--- src/rtl/md_seq_pkg.sv ---
// md_pkg: shared definitions for the MIPS multiply/divide sequencer.
//   - op_ctr encodings (MD_MUL .. MD_MTLO); 3'b110/3'b111 are no-ops
//   - md_state_t: sequencer FSM states (IDLE, MUL, DIV)
//   - DIV_CYCLES: busy cycles of one divide (32 iterations + 1 sign fix)
//   - md_product(): 64-bit product, signed or unsigned
package md_pkg;

  localparam logic [2:0] MD_MUL  = 3'b000;
  localparam logic [2:0] MD_MULU = 3'b001;
  localparam logic [2:0] MD_DIV  = 3'b010;
  localparam logic [2:0] MD_DIVU = 3'b011;
  localparam logic [2:0] MD_MTHI = 3'b100;
  localparam logic [2:0] MD_MTLO = 3'b101;

  localparam int DIV_CYCLES = 33;

  typedef enum logic [1:0] {
    IDLE = 2'd0,
    MUL  = 2'd1,
    DIV  = 2'd2
  } md_state_t;

  // Extending both operands to 64 bits and keeping the low 64 bits of the
  // product gives the correct two's-complement result for the signed case.
  function automatic logic [63:0] md_product(input logic [31:0] a,
                                             input logic [31:0] b,
                                             input logic        is_signed);
    logic [63:0] ea;
    logic [63:0] eb;
    ea = is_signed ? {{32{a[31]}}, a} : {32'd0, a};
    eb = is_signed ? {{32{b[31]}}, b} : {32'd0, b};
    return ea * eb;
  endfunction

endpackage

--- src/rtl/md_seq_if.sv ---
// md_seq_if: EX-stage <-> multiply/divide sequencer bundle.
//   master (EX side) drives : op_valid, op_ctr, op_a, op_b, rd_req, rd_sel, flush
//   slave (sequencer) drives: op_ready, rd_data, stall, busy, hi, lo, state
// Handshake: an operation transfers on a rising edge where op_valid and
// op_ready are both high; op_ctr/op_a/op_b must be stable while op_valid is
// high, and op_ready never depends on op_valid.
interface md_seq_if;
  import md_pkg::*;

  logic        op_valid;
  logic        op_ready;
  logic [2:0]  op_ctr;
  logic [31:0] op_a;
  logic [31:0] op_b;
  logic        rd_req;
  logic        rd_sel;
  logic [31:0] rd_data;
  logic        stall;
  logic        flush;
  logic        busy;
  logic [31:0] hi;
  logic [31:0] lo;
  md_state_t   state;   // debug view of the sequencer FSM

  modport master (
    output op_valid, op_ctr, op_a, op_b, rd_req, rd_sel, flush,
    input  op_ready, rd_data, stall, busy, hi, lo, state
  );

  modport slave (
    input  op_valid, op_ctr, op_a, op_b, rd_req, rd_sel, flush,
    output op_ready, rd_data, stall, busy, hi, lo, state
  );

endinterface

--- src/rtl/md_seq_div.sv ---
// md_div_iter: iterative radix-2 restoring divider.
//   i_start  : load operands (magnitudes are taken here) and begin
//   i_signed : treat i_a/i_b as two's complement (div) instead of unsigned
//   i_abort  : drop the running divide
//   o_done   : high for the one cycle in which o_quot/o_rem are final
//   o_dbz    : divisor of the current/last divide was zero
// Timing: start edge, then 32 iteration edges; o_done is high in the next
// cycle, where the sign fix is applied combinationally to the results.
module md_div_iter
  import md_pkg::*;
(
  input  logic        clk,
  input  logic        rst,
  input  logic        i_start,
  input  logic        i_signed,
  input  logic        i_abort,
  input  logic [31:0] i_a,
  input  logic [31:0] i_b,
  output logic        o_done,
  output logic        o_dbz,
  output logic [31:0] o_quot,
  output logic [31:0] o_rem
);

  localparam int ITERS = DIV_CYCLES - 1;

  logic        r_run;
  logic [5:0]  r_cnt;
  logic [31:0] r_rem;
  logic [31:0] r_quo;   // dividend bits shift out the top, quotient bits in
  logic [31:0] r_dvs;
  logic        r_neg_q;
  logic        r_neg_r;
  logic        r_dbz;

  logic [31:0] w_a_mag;
  logic [31:0] w_b_mag;
  logic [32:0] w_trial;
  logic [32:0] w_diff;
  logic        w_ge;

  assign w_a_mag = (i_signed && i_a[31]) ? (~i_a + 32'd1) : i_a;
  assign w_b_mag = (i_signed && i_b[31]) ? (~i_b + 32'd1) : i_b;

  // Partial remainder stays below 2*divisor, so 33 bits suffice and the
  // borrow bit of the difference is the restore decision.
  assign w_trial = {r_rem, r_quo[31]};
  assign w_diff  = w_trial - {1'b0, r_dvs};
  assign w_ge    = ~w_diff[32];

  assign o_done = r_run && (r_cnt == 6'(ITERS));
  assign o_dbz  = r_dbz;
  assign o_quot = r_neg_q ? (~r_quo + 32'd1) : r_quo;
  assign o_rem  = r_neg_r ? (~r_rem + 32'd1) : r_rem;

  always_ff @(posedge clk or posedge rst) begin
    if (rst) begin
      r_run   <= 1'b0;
      r_cnt   <= 6'd0;
      r_rem   <= 32'd0;
      r_quo   <= 32'd0;
      r_dvs   <= 32'd0;
      r_neg_q <= 1'b0;
      r_neg_r <= 1'b0;
      r_dbz   <= 1'b0;
    end else if (i_abort) begin
      r_run <= 1'b0;
      r_cnt <= 6'd0;
    end else if (i_start) begin
      r_run   <= 1'b1;
      r_cnt   <= 6'd0;
      r_rem   <= 32'd0;
      r_quo   <= w_a_mag;
      r_dvs   <= w_b_mag;
      r_neg_q <= i_signed && (i_a[31] ^ i_b[31]);
      r_neg_r <= i_signed && i_a[31];
      r_dbz   <= (i_b == 32'd0);
    end else if (r_run) begin
      if (r_cnt == 6'(ITERS)) begin
        r_run <= 1'b0;
        r_cnt <= 6'd0;
      end else begin
        r_rem <= w_ge ? w_diff[31:0] : w_trial[31:0];
        r_quo <= {r_quo[30:0], w_ge};
        r_cnt <= r_cnt + 6'd1;
      end
    end
  end

endmodule

--- src/rtl/md_seq.sv ---
// md_seq: multi-cycle multiply/divide sequencer owning the MIPS HI/LO pair.
//   clk, rst : rising-edge clock, asynchronous active-high reset
//   bus      : md_seq_if.slave (operation handshake, mfhi/mflo read port,
//              flush, busy/stall status, HI/LO and FSM state views)
//   MUL_LAT  : cycles a mult/multu spends in MUL (>= 1)
// Build option MD_FAST_MUL_EN: when defined, mult/multu commit HI/LO on the
// accept edge like mthi/mtlo, and the MUL state/counter are compiled out.
// Reads are never forwarded: the committed value shows on rd_data in the
// first cycle with busy low.
module md_seq
  import md_pkg::*;
#(
  parameter int MUL_LAT = 3
) (
  input logic   clk,
  input logic   rst,
  md_seq_if.slave bus
);

  md_state_t   r_state;
  md_state_t   w_state_nxt;
  logic [31:0] r_hi;
  logic [31:0] r_lo;
  logic [31:0] w_hi_nxt;
  logic [31:0] w_lo_nxt;
  logic        w_hi_we;
  logic        w_lo_we;
  logic        w_accept;
  logic        w_div_start;
  logic        w_div_done;
  logic        w_div_dbz;
  logic [31:0] w_div_quot;
  logic [31:0] w_div_rem;
  logic [63:0] w_prod;

`ifdef MD_FAST_MUL_EN
  assign w_prod = md_product(bus.op_a, bus.op_b, bus.op_ctr == MD_MUL);
`else
  localparam int CNT_W = (MUL_LAT > 1) ? $clog2(MUL_LAT) : 1;

  logic [CNT_W-1:0] r_cnt;
  logic [CNT_W-1:0] w_cnt_nxt;
  logic [31:0]      r_ma;
  logic [31:0]      r_mb;
  logic             r_msigned;
  logic             w_mul_load;

  assign w_prod = md_product(r_ma, r_mb, r_msigned);
`endif

  assign bus.op_ready = (r_state == IDLE) && !bus.flush;
  assign bus.busy     = (r_state != IDLE);
  assign bus.stall    = bus.rd_req && bus.busy;
  assign bus.rd_data  = bus.rd_sel ? r_hi : r_lo;
  assign bus.hi       = r_hi;
  assign bus.lo       = r_lo;
  assign bus.state    = r_state;

  assign w_accept = bus.op_valid && bus.op_ready;

  md_div_iter u_div (
    .clk      (clk),
    .rst      (rst),
    .i_start  (w_div_start),
    .i_signed (bus.op_ctr == MD_DIV),
    .i_abort  (bus.flush),
    .i_a      (bus.op_a),
    .i_b      (bus.op_b),
    .o_done   (w_div_done),
    .o_dbz    (w_div_dbz),
    .o_quot   (w_div_quot),
    .o_rem    (w_div_rem)
  );

  always_comb begin
    w_state_nxt = r_state;
    w_hi_we     = 1'b0;
    w_lo_we     = 1'b0;
    w_hi_nxt    = r_hi;
    w_lo_nxt    = r_lo;
    w_div_start = 1'b0;
`ifndef MD_FAST_MUL_EN
    w_mul_load  = 1'b0;
    w_cnt_nxt   = r_cnt;
`endif
    case (r_state)
      IDLE: begin
        if (w_accept) begin
          case (bus.op_ctr)
            MD_MUL, MD_MULU: begin
`ifdef MD_FAST_MUL_EN
              w_hi_we  = 1'b1;
              w_lo_we  = 1'b1;
              w_hi_nxt = w_prod[63:32];
              w_lo_nxt = w_prod[31:0];
`else
              w_mul_load  = 1'b1;
              w_cnt_nxt   = CNT_W'(MUL_LAT - 1);
              w_state_nxt = MUL;
`endif
            end
            MD_DIV, MD_DIVU: begin
              w_div_start = 1'b1;
              w_state_nxt = DIV;
            end
            MD_MTHI: begin
              w_hi_we  = 1'b1;
              w_hi_nxt = bus.op_a;
            end
            MD_MTLO: begin
              w_lo_we  = 1'b1;
              w_lo_nxt = bus.op_a;
            end
            default: ;  // 110/111 are accepted and ignored
          endcase
        end
      end
      MUL: begin
`ifdef MD_FAST_MUL_EN
        w_state_nxt = IDLE;
`else
        // flush takes priority over a completion in the same cycle
        if (bus.flush) begin
          w_state_nxt = IDLE;
        end else if (r_cnt == '0) begin
          w_hi_we     = 1'b1;
          w_lo_we     = 1'b1;
          w_hi_nxt    = w_prod[63:32];
          w_lo_nxt    = w_prod[31:0];
          w_state_nxt = IDLE;
        end else begin
          w_cnt_nxt = r_cnt - 1'b1;
        end
`endif
      end
      DIV: begin
        if (bus.flush) begin
          w_state_nxt = IDLE;
        end else if (w_div_done) begin
          // divide by zero runs the full length but leaves HI/LO alone
          w_hi_we     = !w_div_dbz;
          w_lo_we     = !w_div_dbz;
          w_hi_nxt    = w_div_rem;
          w_lo_nxt    = w_div_quot;
          w_state_nxt = IDLE;
        end
      end
      default: w_state_nxt = IDLE;
    endcase
  end

  always_ff @(posedge clk or posedge rst) begin
    if (rst) begin
      r_state <= IDLE;
    end else begin
      r_state <= w_state_nxt;
    end
  end

  always_ff @(posedge clk or posedge rst) begin
    if (rst) begin
      r_hi <= 32'd0;
      r_lo <= 32'd0;
    end else begin
      if (w_hi_we) r_hi <= w_hi_nxt;
      if (w_lo_we) r_lo <= w_lo_nxt;
    end
  end

`ifndef MD_FAST_MUL_EN
  always_ff @(posedge clk or posedge rst) begin
    if (rst) begin
      r_cnt     <= '0;
      r_ma      <= 32'd0;
      r_mb      <= 32'd0;
      r_msigned <= 1'b0;
    end else begin
      r_cnt <= w_cnt_nxt;
      if (w_mul_load) begin
        r_ma      <= bus.op_a;
        r_mb      <= bus.op_b;
        r_msigned <= (bus.op_ctr == MD_MUL);
      end
    end
  end
`endif

endmodule

--- src/flat_wrapper.sv ---
// flat-port wrapper written by rule: the top's interface ports become plain ports
module md_seq_flat import md_pkg::*;
#(
  parameter int MUL_LAT = 3
)
  (clk, rst, bus_op_valid, bus_op_ctr, bus_op_a, bus_op_b, bus_rd_req, bus_rd_sel, bus_flush, bus_op_ready, bus_rd_data, bus_stall, bus_busy, bus_hi, bus_lo, bus_state);
  md_seq_if bus_i ();
  input logic clk;
  input logic rst;
  input wire logic [$bits(bus_i.op_valid)-1:0] bus_op_valid;
  input wire logic [$bits(bus_i.op_ctr)-1:0] bus_op_ctr;
  input wire logic [$bits(bus_i.op_a)-1:0] bus_op_a;
  input wire logic [$bits(bus_i.op_b)-1:0] bus_op_b;
  input wire logic [$bits(bus_i.rd_req)-1:0] bus_rd_req;
  input wire logic [$bits(bus_i.rd_sel)-1:0] bus_rd_sel;
  input wire logic [$bits(bus_i.flush)-1:0] bus_flush;
  output wire logic [$bits(bus_i.op_ready)-1:0] bus_op_ready;
  output wire logic [$bits(bus_i.rd_data)-1:0] bus_rd_data;
  output wire logic [$bits(bus_i.stall)-1:0] bus_stall;
  output wire logic [$bits(bus_i.busy)-1:0] bus_busy;
  output wire logic [$bits(bus_i.hi)-1:0] bus_hi;
  output wire logic [$bits(bus_i.lo)-1:0] bus_lo;
  output wire logic [$bits(bus_i.state)-1:0] bus_state;
  assign bus_i.op_valid = bus_op_valid;
  assign bus_i.op_ctr = bus_op_ctr;
  assign bus_i.op_a = bus_op_a;
  assign bus_i.op_b = bus_op_b;
  assign bus_i.rd_req = bus_rd_req;
  assign bus_i.rd_sel = bus_rd_sel;
  assign bus_i.flush = bus_flush;
  assign bus_op_ready = bus_i.op_ready;
  assign bus_rd_data = bus_i.rd_data;
  assign bus_stall = bus_i.stall;
  assign bus_busy = bus_i.busy;
  assign bus_hi = bus_i.hi;
  assign bus_lo = bus_i.lo;
  assign bus_state = bus_i.state;
  md_seq #(.MUL_LAT(MUL_LAT)) u_core (.clk(clk), .rst(rst), .bus(bus_i));
endmodule
--- config.mk ---
export PLATFORM = asap7
export DESIGN_NAME = md_seq_flat
export DESIGN_NICKNAME = d
export VERILOG_FILES = /design/src/rtl/md_seq_pkg.sv /design/src/rtl/md_seq_if.sv /design/src/rtl/md_seq_div.sv /design/src/rtl/md_seq.sv /design/src/flat_wrapper.sv
export SDC_FILE = /design/constraint.sdc
export NUM_CORES = 2
export LEC_CHECK = 0
export ABC_AREA = 1
export BUFFER_PORTS_ARGS = -buffer_cell BUFx2_ASAP7_75t_R
export CAP_MARGIN = 20
export CORE_MARGIN = 1
export CORE_UTILIZATION = 40
export CORNER = BC
export DETAILED_ROUTE_END_ITERATION = 12
export PLACE_DENSITY_LB_ADDON = 0.25
export SYNTH_ARGS = -nofsm -noshare
export SYNTH_HDL_FRONTEND = slang
export SYNTH_SLANG_ARGS = --single-unit
--- constraint.sdc ---
# times in ps, capacitances in fF
create_clock -name clk -period 2280 [get_ports clk]
set_input_delay 114 -clock clk [delete_from_list [all_inputs] [get_ports clk]]
set_output_delay 114 -clock clk [all_outputs]
set_load 2 [all_outputs]
==> results list <==
* TritonCTS clock tree: built
- In the global route stage, overall resource usage came out at 0.1310.
- Core utilization of the finished layout: 0.4135
- Fin Clk Skew: 9.402 ps
- Type of destination of the critical path: flip-flop
- 0 antenna diodes ended up in the layout.
* Cell depth of the worst min-delay path: 1
* Maximum capacitance violations: 0
- Hold buffer count at cts: 0
- Half-perimeter wire length of the detailed placement result: 22940 um
- For this run, the number of Yosys warnings is 1.
- The worst path in the final design needs a cycle of 1316 ps, including I/O delays and setup.
- In this run the critical register-to-register path is captured at u_core.bus.hi[30].
- The average instance in the mapped netlist occupies 0.1087 um^2.
- Total count of max-transition violations in the final report: 0
- Routed Wire Length: 27310 um
- Per-cell routed wire length: 3.001 um
- For the worst setup path, the data required time is 2326 ps.
* Boundary pin count: 174
* Violation count after the first detailed-route iteration: 1322
* Netlist cell types: 50
- In the layout the commonest cells are INVx1 (2490), NOR2x1 (1378), FAx1 (1210).
* Data arrival time of the critical path: 1362 ps
- Asr flop ratio synth: 1.000
- Vias in the first global route: 63355
- The most used flip-flop cell after synthesis is DFFASRHQNx1.
- After technology mapping, the gate count stands at 8523.
* Launching element of the worst setup path: u_core.r_msigned
* RD Place Congestion: 0.6506
- Vias after detailed routing: 67216
* Achievable Freq: 760.0 MHz
- Type of origin of the critical path: flip-flop
- In the finished design, the share of the clock period the worst path needs comes to 0.5771.
* Final global-route overflow total: 0
- Once the clock tree was built, the resizer swapped 0 gates to a different size.
- Area delta synth->final: 2.549%
* Most common cell after layout, fill and taps aside: INVx1
- Filler cell count in the final layout: 12154
- Pin count of the biggest net entering global routing: 97
* Final setup violation count: 0
- The largest single stage delay on the critical path is 113 ps.
- Core Area: 2297 um^2
* Number of buffers created by CTS: 16
* Endpoints failing hold: 0
- For this run, the detailed router's first-pass iteration total came to 7.
- Status: completed
- Worst-path cell with the longest stage delay: DFFASRHQNx1
- The detail route stage leaves a number of antenna-violating nets equal to 0.
- The die is 50.12 um tall.
* Launch point of the worst hold path: u_core.r_cnt[1]
* Via count normalized by instance count: 7.387
- CTS Root Cell: BUFx16f
* RSZ-0062 raised after global routing: false
- The cell area that synthesis handed to floorplanning was 926.2 um^2.
* Maximum number of buffers from clock root to sink: 3
* Post-CTS Setup Repair Bufs: 0
- Total negative slack for setup checks: 0 ps
* Critical Path Sink: u_core.bus.hi[30]
* Critical Setup Path Class: reg2reg
- Buffers placed on the I/O ports in this run total 173.
- In this run the number of H-tree levels came out at 1.
* Post-synthesis register bit count: 239
* Peak fanout along the critical path: 22
* Fraction of the yosys area taken by sequential cells: 0.09782
- The die covers 2512 um^2.
* Chip width: 50.12 um
* Origin of the critical flop-to-flop path: u_core.r_msigned
- Of the cells placed in the final design, the portion with a size suffix greater than 1 is 0.2009.
- Setup slack of the most critical reg-to-reg path: 964 ps
- Worst Reg2Reg Path Length in Cells: 34
* Starting utilization of the core area: 0.4033
* Hold_ws: 38.16 ps
- Row Count: 177
* CTS Sinks: 239
* Slew at the pin closest to its max-slew limit: 310.8 ps
- The path class of the tightest hold or removal check is reg2reg.
* Skew-Pair Late Insertion Delay: 65 ps
- Layout net count: 9931
- In this run the tightest slew margin relative to its limit is 0.02883.
- Clock-pin slew was measured on the worst setup and hold paths at 14 ps.
* Wire length of the first global-routing pass: 39840 um
* DRC: 0
[critical path: cells and delay by family (launching register included)]
| family | cells | cell delay [ps] |
|---|---|---|
| buffers and inverters | 7 | 275 |
| xor gates and xnor gates | 5 | 181 |
| and+or+nand+nor | 9 | 174 |
| DFF | 1 | 113 |
| adders and majority gates | 5 | 390 |
| AOI/OAI and AO/OA | 8 | 115 |
[how the worst min path moves through the flow]
stage / to / slack, ps
after floorplan: u_core.r_cnt[1] / 37
after detailed placement: u_core.r_cnt[1] / 38
final: u_core.r_cnt[1] / 38
after global placement: u_core.r_cnt[1] / 38
after CTS: u_core.r_cnt[1] / 39
after global routing: u_core.r_cnt[1] / 40
[area by class of cell]
cell class / instances / area (um^2) / area share
Timing Repair Buffer: 267 / 21.71 / 0.02286
Clock buffer: 20 / 7.363 / 0.007752
Tie cell: 239 / 10.45 / 0.01101
Clock inverter: 6 / 1.181 / 0.001243
Multi-Input combinational cell: 5374 / 695.4 / 0.7321
Inverter: 2511 / 110.2 / 0.1161
Tap cell: 443 / 12.92 / 0.01360
Sequential cell: 239 / 90.60 / 0.09539
[metal layers]
layer  routed length [um]  vias to the layer above  global-route usage
M1                      -                    21914                   -
M2                   8871                    40087              0.2928
M3                  14100                     4832              0.2844
M4                   3586                      375             0.03920
M5                    728                        8             0.01896
M6                     18                        0                   0
M7                      0                        -                   0
[flip-flops by register name (all words and copies together) (netlist names)]
signal,count
u_core.bus.hi,32
u_core.bus.lo,32
u_core.r_ma,32
u_core.r_mb,32
u_core.u_div.r_dvs,32
u_core.u_div.r_quo,32
u_core.u_div.r_rem,32
u_core.u_div.r_cnt,6
u_core.bus.state,2
u_core.r_cnt,2
u_core.r_msigned,1
u_core.u_div.o_dbz,1
u_core.u_div.r_neg_q,1
u_core.u_div.r_neg_r,1
u_core.u_div.r_run,1
[cells by family after synthesis]
kind of cell	synth area share
AO/OA/AOI/OAI	0.1193
XOR/XNOR	0.1356
adder cells (fa/ha/maj)	0.2781
buffers and inverters	0.1515
flip-flops	0.09782
other	0.00004722
AND/OR/NAND/NOR	0.2176
[synth_stat cells (5+ instances only)]
library cell	number	area, um^2
INVx1	2491	109.0
NOR2x1	1378	120.5
FAx1	1210	247.0
XOR2x2	655	105.0
AO21x1	474	41.47
AND2x2	398	34.82
BUFx2	370	26.97
DFFASRHQNx1	239	90.60
NAND2x1	225	19.68
OAI21x1	171	19.95
AND3x1	129	11.28
AOI21x1	122	14.23
XNOR2x2	115	18.44
MAJx2	81	10.63
OA21x2	81	8.267
AOI22x1	46	6.707
OA211x2	46	5.365
OAI22x1	42	6.124
AO32x1	37	4.316
OR4x1	33	3.368
OR2x2	19	1.662
INVx2	17	0.9914
NOR3x1	15	2.406
BUFx3	13	1.137
AO221x1	12	1.750
XOR2x1	11	1.925
OR5x1	10	1.166
NAND3x1	9	1.443
AND2x4	8	1.166
OR3x1	8	0.6998
BUFx6f	6	0.8748
NAND2x2	6	0.8748
NOR2x2	6	0.8748
AND4x1	5	0.5103
AO22x1	5	0.6561
OA22x2	5	0.7290
[per-stage QoR]
step,area [um^2],std cells,setup WS [ps]
after floorplan,936.6,8761,1252
after global placement,941.0,9072,1005
after detailed placement,941.3,9073,993.3
after CTS,949.8,9099,989.2
after global routing,949.8,9099,931.2
final,949.8,9099,964.2
Power is left out: the tool's default activity adds up to more than one toggle a clock period on the data nets, which glitch-free logic cannot reach.
